$ cat config.mk
export PLATFORM = asap7
export DESIGN_NAME = ipf_lcu_feeder
export DESIGN_NICKNAME = d
export VERILOG_FILES = /design/src/rtl/ipf_lcu_feeder.sv
export SDC_FILE = /design/constraint.sdc
export NUM_CORES = 1
export LEC_CHECK = 0
export BUFFER_PORTS_ARGS = -buffer_cell BUFx2_ASAP7_75t_R
export CAP_MARGIN = 10
export CORE_MARGIN = 0.75
export CORE_UTILIZATION = 45
export CORNER = WC
export DETAILED_ROUTE_END_ITERATION = 8
export PLACE_DENSITY = 0.72
export SLEW_MARGIN = 20
export SYNTH_ARGS = -nofsm -noshare
export SYNTH_HDL_FRONTEND = slang
export SYNTH_SLANG_ARGS = --single-unit
$ cat constraint.sdc
# times in ps, capacitances in fF
create_clock -name clk -period 600 [get_ports clk]
set_clock_uncertainty 5 [all_clocks]
set_input_delay 60 -clock clk [delete_from_list [all_inputs] [get_ports clk]]
set_output_delay 60 -clock clk [all_outputs]
set_load 5 [all_outputs]
$ cat src/rtl/ipf_lcu_feeder.sv
// ipf_lcu_feeder
//
// Streams a 128x128 8-bit image from a synchronous ROM to the IPF in LCU order:
// 8x8 LCUs of 16x16 pixels, LCUs in raster order (lcu_x fastest), pixels within
// an LCU in raster order (col fastest). One run per reset; start is accepted
// only in IDLE.
//
// Ports
//   clk       in   1  rising-edge clock
//   reset     in   1  asynchronous active-high reset
//   start     in   1  one-cycle pulse, begins streaming (IDLE only)
//   busy      in   1  IPF cannot accept a pixel this cycle
//   iaddr     out 14  image ROM address (registered)
//   irom_en   out  1  ROM read strobe (registered); idata valid one cycle later
//   idata     in   8  image ROM read data
//   in_en     out  1  din valid this cycle (registered)
//   din       out  8  pixel to IPF (registered)
//   lcu_x     out  3  LCU column of the pixel stream (registered)
//   lcu_y     out  3  LCU row of the pixel stream (registered)
//   lcu_size  out  2  constant 0 (16x16 LCU)
//   done      out  1  all 16384 pixels delivered (registered)
//
// Datapath: read counter -> ROM (1-cycle latency) -> 2-entry FIFO -> din.
// A read is issued only when the FIFO plus reads already in flight can still
// absorb it after this edge's pop, so a stall of any length never overflows
// the FIFO. When the FIFO is empty the returning ROM word is forwarded
// straight to din, which gives 1 pixel/cycle with only two reads in flight.

module ipf_lcu_feeder (
  input  logic        clk,
  input  logic        reset,
  input  logic        start,
  input  logic        busy,
  output logic [13:0] iaddr,
  output logic        irom_en,
  input  logic [7:0]  idata,
  output logic        in_en,
  output logic [7:0]  din,
  output logic [2:0]  lcu_x,
  output logic [2:0]  lcu_y,
  output logic [1:0]  lcu_size,
  output logic        done
);

  localparam logic [13:0] LastPix = 14'h3fff;

  typedef enum logic [1:0] {
    StIdle,
    StRun,
    StDone
  } state_e;

  state_e state_q, state_d;

  // Read side
  logic [13:0] rd_cnt_q, rd_cnt_d;
  logic        rd_all_q, rd_all_d;   // every read of the image has been issued
  logic [13:0] iaddr_q, iaddr_d;
  logic        irom_en_q;
  logic        rd_vld_q;             // idata holds a read result this cycle

  // FIFO
  logic [7:0]  fifo_mem_q [2];
  logic        fifo_wptr_q, fifo_rptr_q;
  logic [1:0]  fifo_cnt_q, fifo_cnt_d;

  // Output side
  logic [13:0] out_cnt_q, out_cnt_d;
  logic        in_en_q;
  logic [7:0]  din_q, din_d;
  logic [2:0]  lcu_x_q, lcu_x_d;
  logic [2:0]  lcu_y_q, lcu_y_d;
  logic        done_q;

  logic        run;
  logic        from_fifo;
  logic        deliver;
  logic        push;
  logic        pop;
  logic        issue;
  logic [2:0]  outstanding;
  logic [7:0]  pix_data;

  always_comb begin
    state_d     = state_q;
    run         = (state_q == StRun);
    from_fifo   = (fifo_cnt_q != 2'd0);
    // The pixel source is the FIFO head, or the ROM word arriving now if the
    // FIFO is empty.
    deliver     = run && !busy && (from_fifo || rd_vld_q);
    pix_data    = from_fifo ? fifo_mem_q[fifo_rptr_q] : idata;
    pop         = deliver && from_fifo;
    // A returning word is stored unless it is being forwarded to din directly.
    push        = rd_vld_q && !(deliver && !from_fifo);
    // FIFO entries plus reads in flight as they stand after this edge,
    // not counting a read issued on this edge.
    outstanding = {1'b0, fifo_cnt_q} + {2'b00, rd_vld_q} + {2'b00, irom_en_q}
                  - {2'b00, deliver};
    issue       = run && !rd_all_q && (outstanding < 3'd2);

    fifo_cnt_d  = fifo_cnt_q + {1'b0, push} - {1'b0, pop};

    rd_cnt_d    = rd_cnt_q;
    rd_all_d    = rd_all_q;
    iaddr_d     = iaddr_q;
    if (issue) begin
      // rd_cnt = {lcu_y, lcu_x, row, col}; iaddr = {lcu_y, row, lcu_x, col}
      iaddr_d  = {rd_cnt_q[13:11], rd_cnt_q[7:4], rd_cnt_q[10:8], rd_cnt_q[3:0]};
      rd_cnt_d = rd_cnt_q + 14'd1;
      if (rd_cnt_q == LastPix) begin
        rd_all_d = 1'b1;
      end
    end

    out_cnt_d   = out_cnt_q;
    din_d       = din_q;
    lcu_x_d     = lcu_x_q;
    lcu_y_d     = lcu_y_q;
    if (deliver) begin
      out_cnt_d = out_cnt_q + 14'd1;
      din_d     = pix_data;
      // LCU index follows the pixel being presented, so it changes exactly on
      // pixel 0 of each LCU and holds through any following stall.
      lcu_x_d   = out_cnt_q[10:8];
      lcu_y_d   = out_cnt_q[13:11];
    end

    unique case (state_q)
      StIdle: begin
        if (start) begin
          state_d = StRun;
        end
      end
      StRun: begin
        if (deliver && (out_cnt_q == LastPix)) begin
          state_d = StDone;
        end
      end
      StDone: begin
        state_d = StDone;
      end
      default: begin
        state_d = StIdle;
      end
    endcase
  end

  always_ff @(posedge clk or posedge reset) begin
    if (reset) begin
      state_q       <= StIdle;
      rd_cnt_q      <= '0;
      rd_all_q      <= 1'b0;
      iaddr_q       <= '0;
      irom_en_q     <= 1'b0;
      rd_vld_q      <= 1'b0;
      fifo_mem_q[0] <= '0;
      fifo_mem_q[1] <= '0;
      fifo_wptr_q   <= 1'b0;
      fifo_rptr_q   <= 1'b0;
      fifo_cnt_q    <= '0;
      out_cnt_q     <= '0;
      in_en_q       <= 1'b0;
      din_q         <= '0;
      lcu_x_q       <= '0;
      lcu_y_q       <= '0;
      done_q        <= 1'b0;
    end else begin
      state_q    <= state_d;
      rd_cnt_q   <= rd_cnt_d;
      rd_all_q   <= rd_all_d;
      iaddr_q    <= iaddr_d;
      irom_en_q  <= issue;
      rd_vld_q   <= irom_en_q;
      if (push) begin
        fifo_mem_q[fifo_wptr_q] <= idata;
        fifo_wptr_q             <= ~fifo_wptr_q;
      end
      if (pop) begin
        fifo_rptr_q <= ~fifo_rptr_q;
      end
      fifo_cnt_q <= fifo_cnt_d;
      out_cnt_q  <= out_cnt_d;
      in_en_q    <= deliver;
      din_q      <= din_d;
      lcu_x_q    <= lcu_x_d;
      lcu_y_q    <= lcu_y_d;
      // done rises the cycle after the last pixel is presented
      done_q     <= (state_q == StDone);
    end
  end

  assign iaddr    = iaddr_q;
  assign irom_en  = irom_en_q;
  assign in_en    = in_en_q;
  assign din      = din_q;
  assign lcu_x    = lcu_x_q;
  assign lcu_y    = lcu_y_q;
  assign lcu_size = 2'd0;
  assign done     = done_q;

endmodule
# Word-level counts from Yosys, hierarchy flattened
# Index checks and enable logic that the tools add are counted.
[classes]
n_div = 0
bitwise_logic = 4
shifts = 0
n_mux = 10
add_sub_neg = 7
magnitude_cmp = 4
n_eq_ne = 6
n_mul = 0
reduce_logical = 18
[ops]
columns = ["cell", "n"]
rows = [
  ["two-way mux 8 bit", 5],
  ["adder 14 x 1 -> 14 bit (second input constant)", 2],
  ["equality test 14 bit (second input constant)", 2],
  ["bitwise mux 16 bit", 1],
  ["logical AND 1 bit", 9],
  ["demux 8 bit (select 1 bit)", 1],
  ["case mux 2 bit (3 select lines)", 1],
  [">= comparator 2 bit (second input constant)", 2],
  ["logical NOT 1 bit", 4],
  ["two-way mux 2 bit", 2],
  ["inverter 1 -> 2 bit", 2],
  ["AND reduction 2 bit", 2],
  ["adder 2 x 1 -> 3 bit", 1],
  ["adder 3 x 1 -> 3 bit", 1],
  ["less-than comparator 3 x 2 -> 1 bit (second input constant)", 1],
  ["subtractor 3 x 1 -> 3 bit", 1],
  ["adder 2 x 1 -> 2 bit", 1],
  ["equality test 2 x 1 -> 1 bit (second input constant)", 1],
  ["equality test 2 bit (second input constant)", 1],
  ["logical NOT 2 bit", 1],
  ["less-than comparator 2 x 1 -> 1 bit (second input constant)", 1],
  ["!= test 2 x 1 -> 1 bit (second input constant)", 1],
  ["!= test 2 bit (second input constant)", 1],
  ["inverter 1 bit", 2],
  ["3 further kinds", 3],
]
[word_totals]
mem_count = 0
rom_bits = 0
ramBits = 0
latchBits = 0
regBits = 83
out_inout_bits = 33
elab_cells = 66

# Longest topological paths before layout
# Gate-level depths: netlist of run 1.
[logic_depth]
word_depth = 8
ltp_mapped = 9

# Worst setup path before layout of run 1
# No wires, ideal clock.
[synth_timing]
path_type = "flip-flop to flip-flop"
start = "register fifo_cnt_q[0]"
end = "register state_q[0]"
setup_slack_ps = 57.8
path_stages_with_launch = 9
setup_time_ps = 10.9
arrival_ps = 526.3
period_less_slack_ps = 542.2
required_time_ps = 584.1
path_cell_list = "DFFASRHQNx1 > AND3x1 > OR4x1 > OR5x1 > OR2x2 > BUFx6f > OR5x1 > OA211x2 > BUFx3"
[synth_via]
elab_chain_cells = 6
[synth_lines]
columns = ["element", "line", "rtl"]
rows = [
  ["from (decl)", "65", "logic [1:0] fifo_cnt_q, fifo_cnt_d;"],
  ["from (signal assigned)", "181", "fifo_cnt_q <= fifo_cnt_d;"],
  ["nonzero test 2 bit", "87", "from_fifo = (fifo_cnt_q != 2'd0);"],
  ["logical OR 1 bit", "90", "deliver = run && !busy && (from_fifo || rd_vld_q);"],
  ["logical AND 1 bit", "90", ""],
  ["logical AND 1 bit", "135", "if (deliver && (out_cnt_q == LastPix)) begin"],
  ["!= test 2 x 1 -> 1 bit (no source line)", "--", ""],
  ["AND reduction 2 bit (no source line)", "--", ""],
  ["to (signal assigned)", "150", "state_q <= StIdle;"],
  ["to (signal assigned)", "168", "state_q <= state_d;"],
  ["to (decl)", "53", "state_e state_q, state_d;"],
]
# Every way passes these cells.
# A chain may end at the register's enable or synchronous reset.

# Worst setup path after layout of run 1
[layout_timing]
start = "register state_q[0]"
end = "register rd_cnt_q[8]"
[layout_via]
elab_chain_cells = 6
[layout_lines]
columns = ["element", "line", "rtl"]
rows = [
  ["equality test 2 x 1 -> 1 bit *", "86", "run = (state_q == StRun);"],
  ["logical AND 1 bit (2 in a row)", "90", ""],
  ["subtractor 3 x 1 -> 3 bit", "98", "- {2'b00, deliver};"],
  ["less-than comparator 3 x 2 -> 1 bit", "99", "issue = run && !rd_all_q && (outstanding < 3'd2);"],
  ["logical AND 1 bit *", "99", ""],
  ["to (signal assigned)", "169", "rd_cnt_q <= rd_cnt_d;"],
  ["to (decl)", "56", "logic [13:0] rd_cnt_q, rd_cnt_d;"],
]
# Mark *: on every way between the ends. The rest lies on a longest branch, timed or not.

==> impl_metrics.py, run 1 <==
metrics = {
    "run_status": {
        "status": "finished, final reports clean",
    },
    "power_and_ir_drop": {
        "peakVddDrop_mv": 1.66,
        "pwr-share-clk_pct": 44.2,
        "p_leak_nw": 690,
        "p_sw_mw": 0.0497,
        "power.share.switching_pct": 26.1,
        "intPower_mw": 0.140,
        "power_frac_seq_pct": 49.1,
        "p_comb_share_pct": 6.7,
        "power_density_mw_per_mm2": 2840,
    },
    "global_route": {
        "m4_usage_pct": 2.45,
        "globalRouteTotalUtil_pct": 7.32,
        "grt_overflow": 0,
        "grt_pass1_wl_mm": 1.55,
        "busiest_layer": "M2",
        "grt_max_degree": 51,
        "use_m2_pct": 16.1,
        "grtUsagem3_pct": 14.6,
        "first_global_vias": 3388,
    },
    "placement": {
        "io_buffer_count": 42,
        "dp_hpwl_um": 633,
        "place_congestion": 0.538,
    },
    "clock_tree": {
        "cts_setup_buffers": 0,
        "cts_buffers": 9,
        "clockBufferDepth": 2,
        "h-tree-depth": 3,
        "cts_sinks": 83,
        "ctsRootBufferMaster": "BUFx4",
        "clk_pin_slew_ps": 38,
        "clock_latency_ps": 93,
        "cts_tree": "built",
    },
    "sta": {
        "slew_violations": 0,
        "fmax_mhz": 1850,
        "finalHoldWorstSlack_ps": 9.44,
        "rsz0062_at_grt": "false",
        "period_share_pct": 90.1,
        "period_minus_slack_ps": 541,
        "hold_viol": 0,
        "worstMarginPinSlew_ps": 230,
        "slew_headroom_pct": 28.1,
        "setup_violations": 0,
        "fin_tns_setup_ps": 0,
    },
    "setup_path": {
        "cp_data_arrival_time_ps": 600,
        "worst-setup-path-type": "register to register",
        "startpoint_type": "register",
        "crit_path_end_kind": "register",
        "cp_max_fo": 9,
        "crit_required_ps": 660,
    },
    "logic_synthesis": {
        "ys_warn_count": 1,
        "netlist.area_leader.share_pct": 55.5,
        "synth_common_cells": "DFFASRHQNx1 (83), INVx1 (47), OA21x2 (37)",
        "ys.flop_type": "DFFASRHQNx1",
        "synth_cells": 351,
        "yosysMostFrequentCell": "DFFASRHQNx1",
        "synth-seq-area-share_pct": 55.5,
        "synth_top_area_cell": "DFFASRHQNx1",
        "ys_async_sr_fraction_pct": 100,
        "syn_area_um2": 56.6,
        "synth_area_per_cell_um2": 0.161,
        "synth_cell_types": 26,
        "synthTopCellsByArea": "DFFASRHQNx1 (56%), OA21x2 (6.7%), XOR2x2 (5.7%)",
        "synth-seq-cells": 83,
    },
    "die": {
        "die_w_um": 12.7,
        "rows": 41,
        "dieArea_um2": 162,
        "start_util_pct": 45.8,
        "io_pins": 45,
        "die_h_um": 12.7,
        "core_area_um2": 124,
    },
    "routing": {
        "dr.pass1.iters": 3,
        "routed_via_density": 6.11,
        "routedWlPerCell_um": 1.56,
        "totalWireLength_um": 888,
        "vias": 3472,
        "drcViolationCount": 0,
        "ant_nets": 0,
        "drt_iter0_drc": 88,
    },
    "layout": {
        "final_nets": 493,
        "drive_gt1_share_pct": 32.5,
        "syn2layout_area_growth_pct": 18.4,
        "diodes": 0,
    },
    "hold_path": {
        "hold_path_class": "input port to async pin",
    },
    "flow_run": {
        "drv_cap": 0,
    },
}
==> worst paths after layout <==
path                                  endpoint  depth (start not counted)       start  slack (ps)
max in group asynchronous              irom_en                          3       reset         398
worst min-delay path             fifo_mem_q[4]                          2       reset           9
min in group clk                fifo_mem_q[14]                          3    idata[6]          21
worst max register to register     rd_cnt_q[8]                          7  state_q[0]          59
worst min register to register        rd_all_q                          1    rd_all_q          73
worst max-delay path               rd_cnt_q[8]                          7  state_q[0]          59
==> power by group through the flow <==
stage               clock [mW]  sequential [mW]  combinational (mW)
finish                  0.0842           0.0935              0.0127
global route            0.0905           0.0935              0.0136
CTS                     0.0861           0.0935              0.0125
detailed placement           0           0.0962              0.0118
global placement             0           0.0961              0.0118
floorplan                    0           0.0963             0.00918
==> registers in the layout, indices dropped and copies added, names as in the netlist, 2 cells and up <==
| signal | flops |
|---|---|
| din | 8 |
| fifo_cnt_q | 2 |
| fifo_mem_q | 16 |
| iaddr | 14 |
| lcu_x | 3 |
| lcu_y | 3 |
| out_cnt_q | 14 |
| rd_cnt_q | 14 |
| state_q | 2 |
==> placed cells by master, fill, tap and decap left out, types with 2 or more instances in the layout <==
| master | instances |
|---|---|
| AND2x2 | 6 |
| AND3x1 | 5 |
| AO21x1 | 18 |
| AO22x1 | 12 |
| BUFx10 | 2 |
| BUFx2 | 60 |
| BUFx4 | 9 |
| BUFx8 | 2 |
| DFFASRHQNx1 | 83 |
| INVx1 | 45 |
| NAND2x1 | 36 |
| NOR2x1 | 8 |
| OA211x2 | 7 |
| OA21x2 | 37 |
| OAI21x1 | 7 |
| OR2x2 | 4 |
| OR3x1 | 10 |
| OR4x1 | 11 |
| OR5x1 | 6 |
| TIEHIx1 | 83 |
| TIELOx1 | 2 |
| XNOR2x2 | 7 |
| XOR2x2 | 20 |
==> layout make-up <==
| type | count | area (um^2) |
|---|---|---|
| Tie cell | 85 | 3.72 |
| Timing Repair Buffer | 58 | 4.27 |
| Multi-Input combinational cell | 197 | 21.2 |
| Tap cell | 82 | 2.39 |
| Fill cell | 628 | 56.7 |
| Clock buffer | 16 | 1.90 |
| Inverter | 47 | 2.10 |
| Sequential cell | 83 | 31.5 |
==> repair_timing <==
item,4_1_cts,5_1_grt
hold buffers,8,1
gates resized for setup,0,0
endpoints found under the hold margin,16,1
==> per-layer routing <==
metal	vias to the layer above	wire (um)
M1	1321	-
M2	1967	335
M3	150	451
M4	34	70
M5	0	30
M6	0	0
M7	-	0
==> cell families after synthesis <==
logic type	Yosys count	share of synthesized area (%)
AO/OA/AOI/OAI	83	15.8
XOR/XNOR	27	7.64
buffers and inverters	69	6.82
flip-flops	83	55.5
other	2	0.154
AND/OR/NAND/NOR	87	14.1
==> metrics by stage <==
step | cells | util [%] | power [mW] | setup WS (ps) | cell area, um^2
after detailed placement | 543 | 52.1 | 0.108 | 65.5 | 64.5
after CTS | 567 | 54.1 | 0.192 | 58.4 | 67.0
final | 568 | 54.2 | 0.190 | 59.4 | 67.1
after global placement | 543 | 52.1 | 0.108 | 73.1 | 64.5
after floorplan | 434 | - | 0.105 | 57.8 | 60.3
after global routing | 568 | 54.2 | 0.198 | 39.0 | 67.1
==> worst max-delay path, cell delays in order (launching register included) <==
cell and delay, ps:
DFFASRHQNx1 115, INVx1 53, AND4x1 70, OA211x2 48, AOI22x1 45, BUFx2 60
OR4x1 62, XOR2x2 52
Power figures use the tool's default switching activity.
==> run 2, diff against run 1 <==
--- a/config.mk
+++ b/config.mk
@@ -12,6 +12,7 @@
 export CORNER = WC
 export DETAILED_ROUTE_END_ITERATION = 8
 export PLACE_DENSITY = 0.72
+export REMOVE_ABC_BUFFERS = 1
 export SLEW_MARGIN = 20
 export SYNTH_ARGS = -nofsm -noshare
 export SYNTH_HDL_FRONTEND = slang
==> run 2 against run 1 <==
Cell count increased by 0.53%; clock-buffer cell count decreased by 5; routed wire length is 0.90% higher; maximum frequency rose by 0.72%; design area up 0.67%; sequential cell count stayed put; highest routed layer unchanged; critical endpoint is now rd_cnt_q[4]; via count about the same; clock power decreased by 9.7%; register-to-register slack improved by 4 ps; sequential share of layout area shrank 0.31 points; worst setup slack gained 3.9 ps; utilization rose by 0.37 points.
==> impl_metrics.py, run 2 (synthesis gave the netlist of run 1 again) <==
metrics = {
    "setup_path": {
        "startpoint_type": "register",
        "r2r_cells": 7,
        "crit_required_ps": 661,
        "worst-setup-path-type": "register to register",
        "max_stage_delay_ps": 115,
        "r2r_end": "rd_cnt_q[4]",
        "cp_max_fo": 12,
        "cp_data_arrival_time_ps": 598,
        "cp_cell_sequence": "INVx1 -> AND4x1 -> OA211x2 -> AOI22x1 -> BUFx2 -> OR5x1 -> XOR2x2",
        "crit_path_top_delay_cell": "DFFASRHQNx1",
        "crit_path_end_kind": "register",
        "reg2reg_from": "state_q[0]",
        "cp_num_buf_inv": 2,
        "reg2reg_slack_ps": 63,
        "critPathTopFamily": "simple AND/OR/NAND/NOR gates",
    },
    "hold_path": {
        "hold_path_class": "input port to register",
        "whs_path_depth": 2,
        "hold_start": "start",
        "hold_end": "state_q[0]",
    },
    "global_route": {
        "first_global_vias": 3405,
        "grt_overflow": 0,
        "grt_pass1_wl_mm": 1.55,
        "grt_max_degree": 72,
        "globalRouteTotalUtil_pct": 7.33,
    },
    "layout": {
        "syn2layout_area_growth_pct": 19.2,
        "fillers": 660,
        "final_nets": 496,
        "drive_gt1_share_pct": 32.9,
        "final_util_pct": 54.6,
        "diodes": 0,
        "regMostFlops": "fifo_mem_q",
        "largest_register_ff_count": 16,
        "final_cell_mix": "DFFASRHQNx1 (83), TIEHIx1 (83), BUFx2 (58), INVx1 (45), OA21x2 (37)",
        "stdcell_count": 571,
    },
    "clock_tree": {
        "cts.repair.resized": 0,
        "h-tree-depth": 3,
        "cts_setup_buffers": 0,
        "cts_buffers": 9,
        "ctsRootBufferMaster": "BUFx4",
        "cts_sinks": 83,
        "cts_tree": "built",
        "clockBufferDepth": 2,
        "clock_latency_ps": 95,
        "clk_pin_slew_ps": 37,
    },
    "sta": {
        "worstMarginPinSlew_ps": 234,
        "period_share_pct": 89.5,
        "period_minus_slack_ps": 537,
        "setup_violations": 0,
        "hold_viol": 0,
        "rsz0062_at_grt": "false",
        "slew_headroom_pct": 26.7,
        "finalHoldWorstSlack_ps": 8.76,
        "slew_violations": 0,
        "fmax_mhz": 1860,
    },
    "routing": {
        "routed_via_density": 6.08,
        "drt_iter0_drc": 106,
        "dr.pass1.iters": 4,
        "vias": 3470,
        "ant_nets": 0,
        "totalWireLength_um": 896,
        "drcViolationCount": 0,
        "routedWlPerCell_um": 1.57,
    },
    "die": {
        "rows": 41,
        "die_h_um": 12.7,
        "die_w_um": 12.7,
        "core_area_um2": 124,
        "start_util_pct": 45.8,
        "io_pins": 45,
        "dieArea_um2": 162,
    },
    "placement": {
        "dp_hpwl_um": 625,
        "place_congestion": 0.534,
        "place_inst": 543,
        "io_buffer_count": 42,
    },
    "power_and_ir_drop": {
        "power_density_mw_per_mm2": 2710,
        "peakVddDrop_mv": 1.53,
        "p_leak_nw": 702,
        "p_total_mw": 0.183,
    },
    "run_status": {
        "status": "finished, final reports clean",
    },
    "flow_run": {
        "drv_cap": 0,
    },
}
## run 2: cell count changes in the layout (fill, tap and decap cells not counted), sizes merged
cell | before | now
BUF | 74 | 72
INV | 47 | 52
## run 2: timing repair
action	in CTS	in global routing
setup endpoints to repair	0	0
hold buffers	8	2
endpoints found under the hold margin	16	19
## run 2: worst max path at each step
stage                           from          end  slack (ps)  depth (start not counted)
after detailed placement  state_q[0]  rd_cnt_q[4]          72                          7
after global placement    state_q[0]  rd_cnt_q[4]          78                          7
after global routing      state_q[0]  rd_cnt_q[9]          44                          7
after floorplan           state_q[0]  rd_cnt_q[0]         -14                          6
after CTS                 state_q[0]  rd_cnt_q[4]          64                          7
final                     state_q[0]  rd_cnt_q[4]          63                          7
## run 2: final cells by class
type | instances | area (um^2) | share of cell area, %
timing repair buffer | 61 | 4.97 | 7.36
sequential | 83 | 31.5 | 46.6
tap | 82 | 2.39 | 3.54
inverter | 47 | 2.11 | 3.13
clock inverter | 5 | 0.437 | 0.648
multi-input combinational | 197 | 21.2 | 31.4
tie | 85 | 3.72 | 5.51
clock buffer | 11 | 1.20 | 1.77
## run 2: routing by layer
metal  routed length, um  GRT usage, %  up-vias
M7                     0             0        -
M6                     0             0        0
M5                    38          3.28        0
M4                    62          2.36       46
M3                   451          14.7      156
M2                   343          15.9     1941
M1                     -             -     1327
## run 2: metrics by stage
step	setup slack, ps	TNS [ps]	instance area [um^2]
2_1_floorplan	-13.9	-94.3	58.5
3_3_place_gp	78.1	0	64.6
3_5_place_dp	72.0	0	64.6
4_1_cts	64.1	0	66.8
5_1_grt	44.4	0	67.5
6_report	63.2	0	67.5
## run 2: power breakdown
part           switching, mW  leakage [nW]  internal [mW]  total (mW)
Clock                 0.0446          27.1         0.0314      0.0760
Combinational        0.00863           476        0.00459      0.0137
Sequential           0.00156           199         0.0916      0.0933
==> run 3, diff against run 2 <==
--- a/config.mk
+++ b/config.mk
@@ -11,7 +11,7 @@
 export CORE_UTILIZATION = 45
 export CORNER = WC
 export DETAILED_ROUTE_END_ITERATION = 8
-export PLACE_DENSITY = 0.72
+export PLACE_DENSITY = 0.75
 export REMOVE_ABC_BUFFERS = 1
 export SLEW_MARGIN = 20
 export SYNTH_ARGS = -nofsm -noshare
==> run 3 against run 2 <==
Design area down 1.2%; highest routed layer unchanged; combinational power down 7%; clock-buffer cell count grew 1; cell count shrank 0.70%; critical path depth up 1; sequential share of layout area grew 0.56 points; power decreased by 2.4%; routed wire length increased by 3.1%; non-clock buffer count down 4; worst hold slack gained 1.8 ps; via count up 3.0%; critical endpoint is now iaddr[1]; global-route usage grew 0.11 points.
==> impl_metrics.py, run 3 (synthesis gave the netlist of run 1 again) <==
metrics = {
    "run_status": {
        "status": "finished, final reports clean",
    },
    "clock_tree": {
        "clockBufferDepth": 2,
        "ctsRootBufferMaster": "BUFx4",
        "cts_sinks": 83,
        "clock_latency_ps": 93,
        "h-tree-depth": 3,
        "cts_buffers": 9,
        "clk_pin_slew_ps": 35,
        "cts_tree": "built",
    },
    "power_and_ir_drop": {
        "p_leak_nw": 684,
        "peakVddDrop_mv": 1.78,
        "p_comb_share_pct": 7.1,
        "pwr-share-clk_pct": 40.6,
        "p_total_mw": 0.179,
        "power_frac_seq_pct": 52.3,
        "power_density_mw_per_mm2": 2680,
        "power.share.switching_pct": 29.2,
        "intPower_mw": 0.126,
        "p_sw_mw": 0.0521,
    },
    "sta": {
        "worstMarginPinSlew_ps": 229,
        "rsz0062_at_grt": "false",
        "fmax_mhz": 1760,
        "period_share_pct": 94.6,
        "slew_headroom_pct": 28.4,
        "slew_violations": 0,
        "setup_violations": 0,
        "period_minus_slack_ps": 568,
        "hold_viol": 0,
        "finalHoldWorstSlack_ps": 10.6,
    },
    "hold_path": {
        "hold_start": "start",
        "hold_path_class": "input port to register",
    },
    "routing": {
        "vias": 3573,
        "drt_iter0_drc": 130,
        "dr.pass1.iters": 3,
        "routedWlPerCell_um": 1.63,
        "wl_m3_um": 471,
        "wl_m4_um": 60,
        "top_layer": "M5",
        "ant_nets": 0,
        "drcViolationCount": 0,
        "totalWireLength_um": 924,
        "drt-m2-wl_um": 364,
        "routed_via_density": 6.30,
    },
    "global_route": {
        "grt_pass1_wl_mm": 1.56,
        "first_global_vias": 3381,
        "grt_max_degree": 44,
        "grt_overflow": 0,
        "globalRouteTotalUtil_pct": 7.43,
    },
    "layout": {
        "final_util_pct": 53.9,
        "final_nets": 492,
        "largest_register_ff_count": 16,
        "drive_gt1_share_pct": 32.4,
        "diodes": 0,
        "stdcell_count": 567,
        "syn2layout_area_growth_pct": 17.8,
        "regMostFlops": "fifo_mem_q",
        "final_cell_mix": "DFFASRHQNx1 (83), TIEHIx1 (83), BUFx2 (57), INVx1 (45), OA21x2 (37)",
    },
    "setup_path": {
        "startpoint_type": "register",
        "startpoint": "state_q[0]",
        "crit_required_ps": 659,
        "crit_path_end_kind": "register",
        "max_stage_delay_ps": 107,
        "worst-setup-path-type": "register to register",
        "cp_max_fo": 24,
        "cp_data_arrival_time_ps": 626,
        "cp_cell_sequence": "INVx1 -> AND3x1 -> OA211x2 -> AOI22x1 -> INVx2 -> BUFx6f -> NAND2x1 -> OA21x2",
        "crit_path_top_delay_cell": "DFFASRHQNx1",
        "reg2reg_from": "state_q[0]",
    },
    "die": {
        "core_area_um2": 124,
        "dieArea_um2": 162,
        "rows": 41,
        "die_w_um": 12.7,
        "start_util_pct": 45.8,
        "die_h_um": 12.7,
        "io_pins": 45,
    },
    "flow_run": {
        "drv_cap": 0,
    },
    "placement": {
        "dp_hpwl_um": 640,
        "place_congestion": 0.556,
        "place_inst": 542,
        "io_buffer_count": 42,
    },
}
==> run 3: final timing paths <==
check                        endpoint  slack [ps]  cells after the start
min in group asynchronous      din[1]          21                      3
max                          iaddr[1]          32                      8
min                        state_q[0]          11                      2
min reg2reg                  rd_all_q          74                      1
max reg2reg                  iaddr[1]          32                      8
max in group asynchronous    iaddr[1]         374                      4
==> run 3: through the flow <==
step | setup TNS (ps) | setup slack, ps | cell area, um^2
6_report | 0 | 32.2 | 66.7
5_1_grt | 0 | 18.8 | 66.7
4_1_cts | 0 | 37.7 | 66.6
3_5_place_dp | 0 | 44.6 | 64.5
3_3_place_gp | 0 | 60.5 | 64.5
2_1_floorplan | -94.3 | -13.9 | 58.5
==> run 3: worst max-delay path, delay by kind of cell, from the launching register on <==
kind                   cells  cell delay (ps)
AO/OA/AOI/OAI              3              182
buffers and inverters      3              168
flip-flops                 1              107
AND/OR/NAND/NOR            2               69
==> run 3: final cells by class <==
class	count	area (um^2)
clock inverters	4	0.306
repair buffers	57	4.27
inverters	47	2.10
fillers	619	57.0
flip-flops and latches	83	31.5
multi-input cells	197	21.2
well taps	82	2.39
tie cells	85	3.72
clock buffers	12	1.24
==> run 3: power groups by stage <==
| stage | clock network (mW) | registers (mW) | logic [mW] |
|---|---|---|---|
| final | 0.0725 | 0.0934 | 0.0127 |
| after global routing | 0.0777 | 0.0934 | 0.0137 |
| after CTS | 0.0737 | 0.0934 | 0.0126 |
| after floorplan | 0 | 0.0963 | 0.00895 |
| after global placement | 0 | 0.0961 | 0.0118 |
| after detailed placement | 0 | 0.0961 | 0.0118 |
==> run 3: routing by layer <==
metal / track usage, % / up-vias
M7: 0 / -
M2: 16.7 / 2039
M1: - / 1319
M3: 15.2 / 178
M5: 2.87 / 0
M4: 1.87 / 37
M6: 0 / 0
==> run 3: timing repair <==
action	CTS	global route
setup buffers	0	0
endpoints found under the setup margin	0	0
gates resized for setup	0	0
hold buffers	8	1
endpoints found under the hold margin	16	2
